--- src/rtl/sync_fifo.sv ---
// Single-clock parametrised FIFO with occupancy count, almost-full/empty thresholds,
// sticky overflow/underflow flags and a selectable first-word-fall-through read port.
module sync_fifo #(
  parameter int DATA_WIDTH = 8,
  parameter int FIFO_DEPTH = 16,
  parameter int AF_THRESH  = FIFO_DEPTH - 2,
  parameter int AE_THRESH  = 2,
  parameter bit FWFT       = 1'b0,
  localparam int CW        = $clog2(FIFO_DEPTH + 1)
) (
  input  logic                  clk,
  input  logic                  rst,
  input  logic                  we,
  input  logic [DATA_WIDTH-1:0] din,
  input  logic                  re,
  output logic [DATA_WIDTH-1:0] dout,
  output logic                  dout_valid,
  output logic                  full,
  output logic                  empty,
  output logic                  almost_full,
  output logic                  almost_empty,
  output logic [CW-1:0]         count,
  input  logic                  clr_err,
  output logic                  overflow,
  output logic                  underflow
);

  localparam int PW = (FIFO_DEPTH > 1) ? $clog2(FIFO_DEPTH) : 1;

  logic [DATA_WIDTH-1:0] mem_q [FIFO_DEPTH];
  logic [PW-1:0]         w_ptr_q, w_ptr_d;
  logic [PW-1:0]         r_ptr_q, r_ptr_d;
  logic [CW-1:0]         count_q, count_d;
  logic                  ovf_q, ovf_d;
  logic                  udf_q, udf_d;
  logic                  full_s, empty_s;
  logic                  wr_ok_s, rd_ok_s;

  // Explicit modulo-depth wrap so non-power-of-two depths never alias.
  function automatic logic [PW-1:0] ptr_inc(input logic [PW-1:0] p);
    logic [PW-1:0] n;
    if (p == PW'(FIFO_DEPTH - 1)) begin
      n = {PW{1'b0}};
    end else begin
      n = p + PW'(1);
    end
    return n;
  endfunction

  // Status decode straight from the registered count.
  always_comb begin
    full_s  = (count_q == CW'(FIFO_DEPTH));
    empty_s = (count_q == {CW{1'b0}});
    wr_ok_s = we & ~full_s;
    rd_ok_s = re & ~empty_s;
  end

  // Next-state for pointers, occupancy and sticky error flags.
  always_comb begin
    w_ptr_d = w_ptr_q;
    r_ptr_d = r_ptr_q;
    count_d = count_q;
    ovf_d   = ovf_q;
    udf_d   = udf_q;
    if (wr_ok_s) begin
      w_ptr_d = ptr_inc(w_ptr_q);
    end else begin
      w_ptr_d = w_ptr_q;
    end
    if (rd_ok_s) begin
      r_ptr_d = ptr_inc(r_ptr_q);
    end else begin
      r_ptr_d = r_ptr_q;
    end
    case ({wr_ok_s, rd_ok_s})
      2'b10:   count_d = count_q + CW'(1);
      2'b01:   count_d = count_q - CW'(1);
      default: count_d = count_q;
    endcase
    // A new error event outranks a simultaneous clear.
    if (we & full_s) begin
      ovf_d = 1'b1;
    end else if (clr_err) begin
      ovf_d = 1'b0;
    end else begin
      ovf_d = ovf_q;
    end
    if (re & empty_s) begin
      udf_d = 1'b1;
    end else if (clr_err) begin
      udf_d = 1'b0;
    end else begin
      udf_d = udf_q;
    end
  end

  // Control state register with synchronous active-low reset.
  always_ff @(posedge clk) begin
    if (!rst) begin
      w_ptr_q <= {PW{1'b0}};
      r_ptr_q <= {PW{1'b0}};
      count_q <= {CW{1'b0}};
      ovf_q   <= 1'b0;
      udf_q   <= 1'b0;
    end else begin
      w_ptr_q <= w_ptr_d;
      r_ptr_q <= r_ptr_d;
      count_q <= count_d;
      ovf_q   <= ovf_d;
      udf_q   <= udf_d;
    end
  end

  // Storage array; contents survive reset, writes in the reset cycle are suppressed.
  always_ff @(posedge clk) begin
    if (rst && wr_ok_s) begin
      mem_q[w_ptr_q] <= din;
    end
  end

  generate
    if (FWFT) begin : g_fwft
      always_comb begin
        dout       = mem_q[r_ptr_q];
        dout_valid = ~empty_s;
      end
    end else begin : g_std
      logic [DATA_WIDTH-1:0] dout_q, dout_d;
      logic                  dv_q, dv_d;

      // Registered read port: capture the head word on an accepted pop.
      always_comb begin
        dout_d = dout_q;
        dv_d   = 1'b0;
        if (rd_ok_s) begin
          dout_d = mem_q[r_ptr_q];
          dv_d   = 1'b1;
        end else begin
          dout_d = dout_q;
          dv_d   = 1'b0;
        end
      end

      // Read data register.
      always_ff @(posedge clk) begin
        if (!rst) begin
          dout_q <= {DATA_WIDTH{1'b0}};
          dv_q   <= 1'b0;
        end else begin
          dout_q <= dout_d;
          dv_q   <= dv_d;
        end
      end

      always_comb begin
        dout       = dout_q;
        dout_valid = dv_q;
      end
    end
  endgenerate

  // Output drive.
  always_comb begin
    full         = full_s;
    empty        = empty_s;
    almost_full  = (count_q >= CW'(AF_THRESH));
    almost_empty = (count_q <= CW'(AE_THRESH));
    count        = count_q;
    overflow     = ovf_q;
    underflow    = udf_q;
  end

endmodule

--- config.mk ---
export PLATFORM = asap7
export DESIGN_NAME = sync_fifo
export DESIGN_NICKNAME = d
export VERILOG_FILES = /design/src/rtl/sync_fifo.sv
export SDC_FILE = /design/constraint.sdc
export NUM_CORES = 1
export LEC_CHECK = 0
export BUFFER_PORTS_ARGS = -buffer_cell BUFx2_ASAP7_75t_R
export CELL_PAD_IN_SITES_DETAIL_PLACEMENT = 0
export CELL_PAD_IN_SITES_GLOBAL_PLACEMENT = 1
export CORE_ASPECT_RATIO = 0.6
export CORE_MARGIN = 3
export CORE_UTILIZATION = 37
export CORNER = BC
export CTS_CLUSTER_SIZE = 30
export DETAILED_ROUTE_END_ITERATION = 8
export PLACE_DENSITY_LB_ADDON = 0.1
export SLEW_MARGIN = 25
export SYNTH_ARGS = -nofsm -noshare
export SYNTH_HDL_FRONTEND = slang
export SYNTH_SLANG_ARGS = --single-unit
--- constraint.sdc ---
# times in ps, capacitances in fF
create_clock -name clk -period 670 [get_ports clk]
set_clock_uncertainty 10 [all_clocks]
set_input_delay 67 -clock clk [delete_from_list [all_inputs] [get_ports clk]]
set_output_delay 67 -clock clk [all_outputs]
set_load 0.5 [all_outputs]
======== Word-level counts from Yosys, hierarchy flattened ========
Memories as Yosys holds them, arrays and structs flattened. A register that Yosys moved wholly into a read port is not among the register bits.
Cells that the tools add are included.
operators by class
  muxes and demuxes ....................... 9
  reductions and logical operators ........ 6
  eq/ne operators ......................... 5
  add/sub/neg operators ................... 4
  bitwise operators ....................... 6
  order comparisons ....................... 2
operator list
  cell                                                                               number
  5-bit one-hot mux with 2 select lines                                              1
  4-bit by 1-bit adder with 4-bit output (second input constant)                     2
  4-bit equality test (second input constant)                                        2
  4-bit 2-to-1 mux                                                                   2
  1-bit 2-to-1 mux                                                                   6
  2-bit nonzero test                                                                 3
  5-bit by 1-bit adder with 5-bit output (second input constant)                     1
  5-bit equality test (second input constant)                                        1
  5-bit by 4-bit >= comparator with 1-bit output (second input constant)             1
  5-bit by 2-bit less-or-equal comparator with 1-bit output (second input constant)  1
  5-bit logical NOT                                                                  1
  5-bit by 1-bit subtractor with 5-bit output (second input constant)                1
  1-bit bitwise AND                                                                  4
  2-bit by 1-bit equality test with 1-bit output (second input constant)             1
  2-bit equality test (second input constant)                                        1
  1-bit NOT                                                                          2
  1-bit logical AND                                                                  1
  1-bit logical NOT                                                                  1
storage, ports and cells
  memory bits (writable) .................. 128
  input bits .............................. 13
  output and inout port bits .............. 20
  logic and storage cells ................. 39
  register bits after elaboration ......... 16
  memories kept ........................... 1
memories
  memory  words  width  read ports  clocked after Yosys merged registers in  wr ports  RTL line  source
  mem_q   16     8      1           1                                        1         30        logic [DATA_WIDTH-1:0] mem_q [FIFO_DEPTH];

======== Depth between registers and ports, before layout ========
Gate-level depths: netlist of the first run.
  depth in word-level cells ............... 6
  gate-level depth with buffers ........... 12

======== Worst setup path after synthesis of the first run ========
No wires, ideal clock.
  kind .................................... flip-flop to flip-flop
  start point ............................. register count_q[2] (netlist: count[2])
  end point ............................... register count_q[3] (netlist: count[3])
  data arrival time ....................... 268.0 ps
  clock period less this slack ............ 293.2 ps
  setup slack ............................. 376.8 ps
  cell stages (with the launch flop) ...... 12
  library setup time ...................... 15.1 ps
  data required time ...................... 644.9 ps
  cells stage by stage .................... DFFHQNx1 -> AND5x2 -> NOR2x1 -> BUFx2 -> AND2x2 -> FAx1 -> INVx1 -> FAx1 -> INVx1 -> OR3x4 -> NAND2x1 -> AO21x1
on the way
  longest elaborated chain between the ends .. 5
ends and longest elaborated chain
  element                                                                                       RTL line  source
  start, declared                                                                               33        logic [CW-1:0] count_q, count_d;
  start signal, assigned                                                                        102       count_q <= {CW{1'b0}};
  start signal, assigned                                                                        108       count_q <= count_d;
  5-bit logical NOT *                                                                           53        empty_s = (count_q == {CW{1'b0}});
  named net empty                                                                               19        output logic empty,
  1-bit NOT *                                                                                   55        rd_ok_s = re & ~empty_s;
  1-bit bitwise AND *                                                                           55
  2-bit by 1-bit equality test with 1-bit output / 2-bit equality test (equally long branches)  75        case ({wr_ok_s, rd_ok_s})
  5-bit one-hot mux with 2 select lines / 2-bit nonzero test (equally long branches)            --
Mark *: on every way through the listed nets, which the timed path passes. The rest lies on a longest branch.
A chain may end at the register's enable or synchronous reset.

======== Final worst setup path of the first run ========
  start point ............................. register count_q[4] (netlist: count[4])
  end point ............................... register count_q[3] (netlist: count[3])
on the way
  longest elaborated chain between the ends .. 5
ends and longest elaborated chain
  element                                                                                       RTL line
  5-bit equality test / 5-bit logical NOT (equally long branches)                               52, 53
  1-bit NOT, on equally long branches                                                           54, 55
  1-bit bitwise AND, on equally long branches                                                   54, 55
  2-bit by 1-bit equality test with 1-bit output / 2-bit equality test (equally long branches)  75
  5-bit one-hot mux with 2 select lines / 2-bit nonzero test (equally long branches)            --
Parallel ways exist; a longest one is shown, timed or not.

==> results.ini, run 1 <==
[die]
initial_utilization_pct = 38.1
io_pins = 33
chipHeight_um = 19.0
fp.coreArea_sq_um = 275
fp.dieArea_sq_um = 528
die_width_um = 27.7
placementRows = 47

[place]
routabilityCongestion = 0.544
port-buffer-count = 32
detailedPlacementHpwl_um = 1590
numPlacedInstances = 870
post_dp_cell_area_sq_um = 104

[cells_and_area]
post-route-cell-area_sq_um = 110
layout_commonest_cell = DFFHQNx1_ASAP7_75t_R
final_net_count = 810
drive_above_1_share_pct = 26.1
n_fill_cell = 1335
multi_input_comb_area_sq_um = 50.7
fin_util_pct = 40.1
most_frequent_cells_in_the_layout = DFFHQNx1_ASAP7_75t_R, AO21x1_ASAP7_75t_R, NOR2x1_ASAP7_75t_R
layout.area.seq_sq_um = 44.3
instances_no_fill = 901
antenna_cells = 0
area_growth_pct = 5.17

[route]
route.layer.m2.wl_um = 1170
firstDrtPassIters = 4
routed_wire_length_per_instance_um = 2.65
route.m3.wl_um = 1010
vias = 6833
m4_length_um = 153
dr.first_iter.drc_count = 145
routed_wirelength_um = 2390
drc_errors = 0
detail-route-antenna-nets = 0
routed_via_density = 7.58

[synth]
post_synth_inst_count = 817
synth.lib_cells_used.distinct = 34
yosys_warnings = 1
netlist_area_sq_um = 105
ys_seq_area_share_pct = 42.2
mean_syn_cell_area_sq_um = 0.128
ys_seq_elements = 152
synth.net_count = 832

[clock_network]
clkLatencyLatePin_ps = 61
cts_buf_count = 17
worst_setup_hold_path_clk_slew_ps = 10
ctsRootBufferMaster = BUFx8_ASAP7_75t_R
cts_hold_buffers = 0
number_of_buffers_inserted_to_repair_setup_after_cts = 0
cts-resized-gates = 0
clk_path_buf_depth = 2
cts_tree = done
clkSinkCount = 152
h_tree_depth = 4

[run]
cap_viol_max_count = 0

[worst_setup_path]
worst_setup_path_startpoint = count[4]
worst_setup_path_start_kind = flop
critical_path_class = reg2reg
critical-path-max-stage-delay_ps = 58
cpMaxStageDelayCell = DFFHQNx1_ASAP7_75t_R
critical_path.cell_chain = AND5x2 > NOR2x1 > AND2x2 > FAx1 > INVx1 > FAx1 > INVx1 > OR3x4 > AND4x1 > AO21x1
crit_fanout = 16
reg2reg_from = count[4]
worst_setup_path_end_kind = flop
ff2ff_path_depth = 10
setup_slack_of_the_most_critical_reg_to_reg_path_ps = 357
required_time_worst_endpoint_ps = 715
worst_path_arrival_ps = 358
timing.rr.end = count[3]
crit_end = count[3]

[pwr]
p_per_area_nw_per_um2 = 12200
ir_drop_mv = 4.67
internal_power_w = 0.000944
power.static_leakage_nw = 71.5
power.switching_w = 0.000399
share_clk_of_total_power_pct = 31.8
comb_power_share_pct = 29.9
pwr-share-seq_pct = 38.3
netSwitchingFraction_pct = 29.7

[grt]
grt-ovfl-total = 0
grt_util_all_layers_pct = 5.42
first_global_vias = 5987
grt_max_degree = 79
grt_pass1_wl_um = 3530

[sta]
finalWorstPathRequiredPeriod_ps = 313
fin_crit_sh_pct = 46.7
worst_hold_slack_ps = 25.3
max_transition_viols_final = 0
worstMarginPinSlew_ps = 195
rsz_0062_raised_after_global_routing = false
fin_setup_tns_ps = 0
clock.fmax_ghz = 3.19
slew_headroom_pct = 39.1
setup_viol_count_final = 0
timing_hold_violations_final = 0

[outcome]
run_status = finished, final reports clean

[min_path]
timing.hold.worst.class = reg2reg

==> final cells by class <==
| type | instances | share of cell area, % |
|---|---|---|
| multi-input combinational | 518 | 45.9 |
| tap | 94 | 2.48 |
| inverter | 72 | 2.91 |
| clock buffer | 25 | 5.85 |
| sequential | 152 | 40.2 |
| timing repair buffer | 34 | 2.27 |
| clock inverter | 6 | 0.396 |
==> routing by layer <==
| layer | track usage (%) | part of all wire [%] | up-vias |
|---|---|---|---|
| M4 | 1.68 | 6.4 | 45 |
| M3 | 9.33 | 42 | 285 |
| M7 | 0 | 0 | - |
| M6 | 0 | 0 | 0 |
| M1 | - | - | 2672 |
| M5 | 1.47 | 2.5 | 0 |
| M2 | 14.0 | 49 | 3831 |
==> worst min path at each step <==
stage	startpoint	to	slack, ps	cells past startpoint
detailed placement	mem_q[5][0]	mem_q[5][0]	25	1
global route	re	underflow	25	3
floorplan	mem_q[10][0]	mem_q[10][0]	24	1
CTS	mem_q[5][0]	mem_q[5][0]	25	1
global placement	mem_q[10][4]	mem_q[10][4]	25	1
finish	mem_q[5][0]	mem_q[5][0]	25	1
==> worst max-delay path: cells and delay by family, from the launching register on <==
family,cells,cell delay (ps)
simple gates,5,154
compound gates,1,15
fa+ha+maj,2,45
flops,1,58
buf+inv,2,25
==> power by group through the flow <==
stage                     combinational [W]  sequential [W]  clock (W)
after floorplan                    0.000363        0.000512          0
final                              0.000402        0.000515   0.000427
after global placement             0.000402        0.000524          0
after CTS                          0.000404        0.000515   0.000432
after global routing               0.000422        0.000519   0.000443
after detailed placement           0.000402        0.000525          0
==> state kept, by name (all words and copies together) (netlist names) <==
name / count
overflow: 1
count: 5
mem_q: 128
dout_valid: 1
r_ptr_q: 4
underflow: 1
w_ptr_q: 4
dout: 8
==> cell families after synthesis <==
group / after synthesis / share of synthesized area, %
AOI/OAI and AO/OA: 234 / 23.3
xor gates and xnor gates: 6 / 0.931
adders and majority gates: 2 / 0.389
buffers and inverters: 147 / 9.47
DFF: 152 / 42.2
and+or+nand+nor: 276 / 23.6
==> cells in the mapped netlist, drive strengths merged <==
master	n	area [sq um]
AND2	40	3.50
OR3	21	1.90
AND5	2	0.408
OAI21	6	0.700
NAND2	84	7.35
INV	72	3.21
OA211	49	5.72
AO221	6	0.875
AND3	17	1.49
FA	2	0.408
XNOR2	6	0.977
OA21	38	3.88
AO21	120	10.5
OR2	1	0.0875
AOI221	12	2.45
AO32	2	0.233
AND4	7	0.773
OR5	3	0.350
BUF	75	6.74
NOR2	92	8.05
OR4	9	0.919
DFFHQN	152	44.3
AOI21	1	0.117
==> stage by stage <==
step	setup WS [ps]	power [W]
floorplan	377	0.000875
global placement	361	0.000926
detailed placement	356	0.000927
CTS	359	0.00135
global route	347	0.00138
finish	357	0.00134
No activity file was read; power rests on OpenSTA's default activity.
==> run 2: changes to the inputs <==
==> constraint.sdc (replaced) <==
# times in ps, capacitances in fF
create_clock -name clk -period 280 [get_ports clk]
set_clock_uncertainty 10 [all_clocks]
set_input_delay 28 -clock clk [delete_from_list [all_inputs] [get_ports clk]]
set_output_delay 28 -clock clk [all_outputs]
set_load 0.5 [all_outputs]
==> run 2 against run 1 <==
  * Fmax up 17%
  * Highest routed layer unchanged
  * Via count up 3.6%
  * Final area grew 3.5%
  * Worst setup slack got worse by 340 ps
  * Total power up 140%
  * Die area did not move
  * Combinational power up 150%
  * Cell count is 4.7% higher
  * Non-clock buffer count grew 42
  * Global-route usage barely moved
  * Utilization is 1.4 points higher
  * Largest cell class unchanged
  * Register-to-register slack worse by 340 ps
==> results.ini, run 2 (synthesis gave the netlist of run 1 again) <==
[outcome]
run_status = finished, final reports clean

[route]
detail-route-antenna-nets = 0  ; unchanged
drc_errors = 0  ; unchanged
routed_wire_length_per_instance_um = 2.53  ; -4.5%
vias = 7076  ; +3.6%
firstDrtPassIters = 4  ; unchanged
dr.first_iter.drc_count = 150  ; +3.4%
routed_wirelength_um = 2390  ; unchanged
routed_via_density = 7.50  ; -1.1%

[worst_setup_path]
setup_slack_of_the_most_critical_reg_to_reg_path_ps = 12  ; -345 ps
timing.rr.end = count[3]
worst_setup_path_end_kind = flop
worst_setup_path_start_kind = flop
reg2reg_from = count[2]
ff2ff_path_depth = 10  ; unchanged
crit_fanout = 7  ; -9
critical_path_class = reg2reg
required_time_worst_endpoint_ps = 325  ; -390 ps
worst_path_arrival_ps = 313  ; -46 ps

[pwr]
p_per_area_nw_per_um2 = 28700  ; +140%
ir_drop_mv = 8.89  ; +90%
power.static_leakage_nw = 75.6  ; +5.9%
power_w = 0.00328  ; +140%

[min_path]
hold_depth = 3  ; +2
worstHoldStart = din[3]
hold_path_end = mem_q[1][3]
timing.hold.worst.class = in2reg

[run]
cap_viol_max_count = 0  ; unchanged

[clock_network]
clkLatencyLatePin_ps = 63  ; +2 ps
number_of_buffers_inserted_to_repair_setup_after_cts = 0  ; unchanged
clk_path_buf_depth = 2  ; unchanged
worst_setup_hold_path_clk_slew_ps = 10  ; about the same
h_tree_depth = 4  ; unchanged
clkSinkCount = 152  ; unchanged
cts_tree = done
ctsRootBufferMaster = BUFx8_ASAP7_75t_R
cts_buf_count = 17  ; unchanged

[place]
detailedPlacementHpwl_um = 1630  ; +2.6%
post_dp_cell_area_sq_um = 106  ; +2.3%
port-buffer-count = 32  ; unchanged
routabilityCongestion = 0.574  ; +5.4%
numPlacedInstances = 895  ; +2.9%
dp_worst_setup_slack_ps = 16.2  ; -340 ps

[die]
chipHeight_um = 19.0  ; unchanged
fp.dieArea_sq_um = 528  ; unchanged
die_width_um = 27.7  ; unchanged
fp.coreArea_sq_um = 275  ; unchanged
io_pins = 33  ; unchanged
initial_utilization_pct = 38.1  ; unchanged
placementRows = 47  ; unchanged

[cells_and_area]
area_growth_pct = 8.86
antenna_cells = 0  ; unchanged
layout.area.seq_sq_um = 44.4  ; about the same
n_fill_cell = 1324  ; -0.82%
instances_no_fill = 943  ; +4.7%
multi_input_comb_area_sq_um = 50.8  ; +0.12%
post-route-cell-area_sq_um = 114  ; +3.5%
final_net_count = 852  ; +5.2%
most_flops_register = mem_q
largest_reg_flops = 128  ; unchanged
most_frequent_cells_in_the_layout = DFFHQNx1_ASAP7_75t_R, AO21x1_ASAP7_75t_R, NOR2x1_ASAP7_75t_R
drive_above_1_share_pct = 30.3  ; +4.1 points
layout_commonest_cell = DFFHQNx1_ASAP7_75t_R

[sta]
rsz_0062_raised_after_global_routing = false
fin_setup_tns_ps = 0  ; unchanged
setup_viol_count_final = 0  ; unchanged
timing_hold_violations_final = 0  ; unchanged
setup_slack_ps = 12.2  ; -345 ps
fin_crit_sh_pct = 95.7  ; +49 points
clock.fmax_ghz = 3.73  ; +17%
max_transition_viols_final = 0  ; unchanged
worstMarginPinSlew_ps = 93.5  ; -101 ps
slew_headroom_pct = 70.8  ; +32 points
finalWorstPathRequiredPeriod_ps = 268  ; -45.2 ps

[grt]
grt_max_degree = 33  ; -58%
grt-ovfl-total = 0  ; unchanged
first_global_vias = 6328  ; +5.7%
grt_util_all_layers_pct = 5.45  ; +0.031 points
grt_pass1_wl_um = 3560  ; +0.96%

run 2: changes by cell type in the layout (fill, tap and decap cells not counted):
cell / delta
DFFHQNx1_ASAP7_75t_R: -3
BUFx2_ASAP7_75t_R: +21
BUFx6f_ASAP7_75t_R: +1
BUFx3_ASAP7_75t_R: +24
NOR2x2_ASAP7_75t_R: +1
NOR2x1_ASAP7_75t_R: -1
DFFHQNx2_ASAP7_75t_R: +3
BUFx24_ASAP7_75t_R: +1
BUFx4f_ASAP7_75t_R: +2
INVx3_ASAP7_75t_R: -6
BUFx12_ASAP7_75t_R: -1
run 2: worst max-delay path, cell delays in order, from the launching register on:
cell and delay (ps):
DFFHQNx2_ASAP7_75t_R 51, AND5x2_ASAP7_75t_R 37, NOR2x2_ASAP7_75t_R 9, AND2x2_ASAP7_75t_R 21, FAx1_ASAP7_75t_R 21, INVx1_ASAP7_75t_R 16
FAx1_ASAP7_75t_R 22, INVx1_ASAP7_75t_R 9, OR3x4_ASAP7_75t_R 33, AND4x1_ASAP7_75t_R 14, AO21x1_ASAP7_75t_R 15
run 2: timing repair:
item / CTS / global route
hold buffers: 17 / 0
gates resized for setup: 0 / 0
setup endpoints to repair: 0 / 0
hold endpoints to repair: 136 / 0
run 2: cell type report:
class	instances	share of cell area [%]
clock buffers	31	6.29
inverters	72	2.81
multi-input cells	518	44.4
flip-flops and latches	152	38.8
well taps	94	2.40
repair buffers	76	5.24
run 2: how the worst max path moves through the flow:
stage / start / endpoint / slack [ps] / depth (start not counted)
2_1_floorplan: count[2] / count[3] / 3 / 11
3_3_place_gp: count[2] / count[3] / 23 / 10
3_5_place_dp: count[2] / count[3] / 16 / 10
4_1_cts: count[2] / count[3] / 8 / 10
5_1_grt: count[2] / count[3] / 4 / 10
6_report: count[2] / count[3] / 12 / 10
run 2: power breakdown:
part / switching, W / leakage, nW / internal [W]
combinational: 0.000471 / 47.6 / 0.000528
sequential: 0.000126 / 21.1 / 0.00110
clock: 0.000352 / 6.94 / 0.000705
run 2: metrics by stage:
stage / util, % / hold WS, ps
2_1_floorplan: - / 21.6
3_5_place_dp: 38.4 / 25.1
3_3_place_gp: 38.4 / 24.8
4_1_cts: 41.5 / 4.09
5_1_grt: 41.5 / 3.73
6_report: 41.5 / 4.56
run 2: metal layers:
| layer | GRT usage, % | part of all wire [%] | up-vias | routed length, um |
|---|---|---|---|---|
| M7 | 0 | 0 | - | 0 |
| M6 | 0 | 0 | 0 | 0 |
| M5 | 1.61 | 2.7 | 0 | 64 |
| M4 | 1.72 | 6.1 | 56 | 146 |
| M3 | 9.84 | 44 | 273 | 1050 |
| M2 | 13.4 | 47 | 3991 | 1130 |
| M1 | - | - | 2756 | - |
==> run 3: changes to the inputs <==
--- a/config.mk
+++ b/config.mk
@@ -5,6 +5,7 @@
 export SDC_FILE = /design/constraint.sdc
 export NUM_CORES = 1
 export LEC_CHECK = 0
+export ABC_AREA = 1
 export BUFFER_PORTS_ARGS = -buffer_cell BUFx2_ASAP7_75t_R
 export CELL_PAD_IN_SITES_DETAIL_PLACEMENT = 0
 export CELL_PAD_IN_SITES_GLOBAL_PLACEMENT = 1
@@ -14,7 +15,7 @@
 export CORNER = BC
 export CTS_CLUSTER_SIZE = 30
 export DETAILED_ROUTE_END_ITERATION = 8
-export PLACE_DENSITY_LB_ADDON = 0.1
+export PLACE_DENSITY = 0.64
 export SLEW_MARGIN = 25
 export SYNTH_ARGS = -nofsm -noshare
 export SYNTH_HDL_FRONTEND = slang
==> run 3 against run 2 <==
  * First-iteration DRC count shrank 31%
  * Clock power about the same
  * Register-to-register slack better by 3 ps
  * Count of clock-buffer cells in the layout down 7
  * Sequential power is 7% lower
  * Critical path type unchanged
==> results.ini, run 3 <==
[outcome]
run_status = finished, final reports clean

[grt]
first_global_vias = 6881  ; +8.7%
grt_util_all_layers_pct = 5.96  ; +0.51 points
grt-ovfl-total = 0  ; unchanged
grt_pass1_wl_um = 4360  ; +23%
grt_max_degree = 42  ; +27%

[sta]
worst_hold_slack_ps = 3.25  ; -1.31 ps
setup_viol_count_final = 0  ; unchanged
worstMarginPinSlew_ps = 161  ; +67.5 ps
timing_hold_violations_final = 0  ; unchanged
fin_crit_sh_pct = 94.5  ; -1.1 points
setup_slack_ps = 15.3  ; +3.15 ps
rsz_0062_raised_after_global_routing = false
finalWorstPathRequiredPeriod_ps = 265  ; -3.15 ps
max_transition_viols_final = 0  ; unchanged
clock.fmax_ghz = 3.78  ; +1.2%
slew_headroom_pct = 49.7  ; -21 points
fin_setup_tns_ps = 0  ; unchanged

[cells_and_area]
area_growth_pct = 6.93
layout_commonest_cell = AOI21x1_ASAP7_75t_R
drive_above_1_share_pct = 19.0  ; -11 points
final_net_count = 926  ; +8.7%
layout.area.seq_sq_um = 44.3  ; about the same
largest_reg_flops = 128  ; unchanged
most_flops_register = mem_q
fin_util_pct = 40.5  ; -0.95 points
n_fill_cell = 1660  ; +25%
multi_input_comb_area_sq_um = 71.1  ; +40%
antenna_cells = 0  ; unchanged
most_frequent_cells_in_the_layout = AOI21x1_ASAP7_75t_R, DFFHQNx1_ASAP7_75t_R, NOR3x1_ASAP7_75t_R

[clock_network]
cts_tree = done
clkLatencyLatePin_ps = 63  ; about the same
cts_buf_count = 17  ; unchanged
clk_path_buf_depth = 2  ; unchanged
ctsRootBufferMaster = BUFx8_ASAP7_75t_R
clkSinkCount = 152  ; unchanged
number_of_buffers_inserted_to_repair_setup_after_cts = 0  ; unchanged
worst_setup_hold_path_clk_slew_ps = 10  ; about the same
h_tree_depth = 4  ; unchanged

[place]
dp_worst_setup_slack_ps = 18.8  ; +2.55 ps
port-buffer-count = 32  ; unchanged
detailedPlacementHpwl_um = 2010  ; +23%
routabilityCongestion = 0.553  ; -3.6%

[worst_setup_path]
required_time_worst_endpoint_ps = 317  ; -8 ps
reg2reg_from = count[3]
crit_end = count[3]
cpMaxStageDelayCell = DFFHQNx1_ASAP7_75t_R
ff2ff_path_depth = 12  ; +2
critical_path.cell_chain = NAND2x2 > NOR2x1 > AOI21x1 > NAND2x1 > INVx2 > FAx1 > INVx1 > FAx1 > XOR2x2 > AND3x1 > NOR2x1 > AOI21x1
worst_setup_path_startpoint = count[3]
worst_setup_path_start_kind = flop
setup_slack_of_the_most_critical_reg_to_reg_path_ps = 15  ; +3 ps
worst_setup_path_end_kind = flop
timing.rr.end = count[3]
worst_path_arrival_ps = 302  ; -11 ps
crit_fanout = 5  ; -2
critical-path-max-stage-delay_ps = 44  ; -7 ps
critical_path_class = reg2reg

[synth]
mean_syn_cell_area_sq_um = 0.143  ; +11%
yosys_warnings = 1  ; unchanged
synth_top_area_share_pct = 34.9  ; -7.3 points
ys_seq_area_share_pct = 34.9  ; -7.3 points
synth_top_flop_cell = DFFHQNx1_ASAP7_75t_R
ys_seq_elements = 152  ; unchanged
ys_top_cells_by_area = DFFHQNx1_ASAP7_75t_R, AOI21x1_ASAP7_75t_R, NOR3x1_ASAP7_75t_R
postSynth.asyncResetShare_pct = 0  ; unchanged
post_synth_inst_count = 889  ; +8.8%
netlist_top_cells_count = AOI21x1_ASAP7_75t_R, DFFHQNx1_ASAP7_75t_R, NOR3x1_ASAP7_75t_R, INVx1_ASAP7_75t_R, OAI21x1_ASAP7_75t_R
synth.lib_cells_used.distinct = 28  ; -18%
most_frequent_cell_after_synthesis = AOI21x1_ASAP7_75t_R
netlist_area_sq_um = 127  ; +21%
synth.net_count = 904  ; +8.7%
synth.largest_area_cell = DFFHQNx1_ASAP7_75t_R

[pwr]
ir_drop_mv = 6.31  ; -29%
power.static_leakage_nw = 83.5  ; +10%
power_w = 0.00319  ; -2.8%
p_per_area_nw_per_um2 = 23500  ; -18%

[route]
dr.first_iter.drc_count = 104  ; -31%
drc_errors = 0  ; unchanged
routed_via_density = 7.79  ; +3.8%
vias = 7992  ; +13%
detail-route-antenna-nets = 0  ; unchanged
firstDrtPassIters = 4  ; unchanged
routed_wirelength_um = 2960  ; +24%
routed_wire_length_per_instance_um = 2.89  ; +14%

[die]
chipHeight_um = 20.4  ; +6.9%
placementRows = 52  ; +11%
fp.coreArea_sq_um = 335  ; +22%
initial_utilization_pct = 37.9  ; -0.20 points
io_pins = 33  ; unchanged
die_width_um = 29.9  ; +7.8%
fp.dieArea_sq_um = 609  ; +15%

[run]
cap_viol_max_count = 0  ; unchanged

[min_path]
timing.hold.worst.class = in2reg

-- run 3: cell count changes in the layout (fill, tap and decap cells not counted), moves of 48 or more --
| cell | change |
|---|---|
| AOI21x1_ASAP7_75t_R | +211 |
| NOR3x1_ASAP7_75t_R | +128 |
| AO21x1_ASAP7_75t_R | -102 |
| NAND2x1_ASAP7_75t_R | -60 |
| OAI21x1_ASAP7_75t_R | +57 |
| OA211x2_ASAP7_75t_R | -48 |
-- run 3: metrics by stage --
step	cells	instance area, sq um
finish	1026	136
global route	1026	136
CTS	1026	136
detailed placement	989	128
global placement	989	128
floorplan	889	127
-- run 3: where the power goes --
group | internal (W) | leakage (nW) | switching (W) | total [W]
sequential | 0.00105 | 20.3 | 0.000106 | 0.00115
clock | 0.000668 | 6.75 | 0.000375 | 0.00104
combinational | 0.000365 | 56.5 | 0.000628 | 0.000993
-- run 3: timing repair --
| action | in CTS | in global routing |
|---|---|---|
| hold endpoints to repair | 6 | 0 |
| resized for setup | 0 | 0 |
| hold buffers | 7 | 0 |
-- run 3: worst min-delay path by stage --
stage / startpoint / endpoint / cells past startpoint
2_1_floorplan: mem_q[13][4] / mem_q[13][4] / 1
3_3_place_gp: mem_q[15][4] / mem_q[15][4] / 1
3_5_place_dp: mem_q[13][4] / mem_q[13][4] / 1
4_1_cts: clr_err / overflow / 5
5_1_grt: clr_err / underflow / 5
6_report: din[2] / mem_q[0][2] / 3
-- run 3: logic make-up (layout without fill, tap and decap cells) --
family / Yosys count / count (layout) / share of synthesized area (%)
buffers and inverters: 161 / 194 / 9.14
xor gates and xnor gates: 4 / 4 / 0.505
AOI/OAI and AO/OA: 305 / 305 / 27.6
adders and majority gates: 2 / 2 / 0.321
and+or+nand+nor: 265 / 265 / 27.6
DFF: 152 / 152 / 34.9
-- run 3: layer usage --
| layer | GRT usage, % | vias up | wire length (um) |
|---|---|---|---|
| M3 | 9.42 | 279 | 1200 |
| M2 | 16.4 | 4663 | 1500 |
| M6 | 0 | 0 | 0 |
| M1 | - | 3001 | - |
| M5 | 1.57 | 0 | 76 |
| M4 | 1.91 | 49 | 190 |
| M7 | 0 | - | 0 |
-- run 3: cell type report --
cell class | instances | area share (%)
Tap cell | 104 | 2.23
Timing Repair Buffer | 71 | 4.45
Clock buffer | 24 | 4.79
Clock inverter | 6 | 0.322
Sequential cell | 152 | 32.6
Multi-Input combinational cell | 576 | 52.3
Inverter | 93 | 3.22
-- run 3: worst max-delay path: cells and delay by family (launching register included) --
family / cells / cell delay [ps]
simple gates: 5 / 76
flops: 1 / 44
fa+ha+maj: 2 / 39
xor+xnor: 1 / 32
buf+inv: 2 / 31
compound gates: 2 / 19
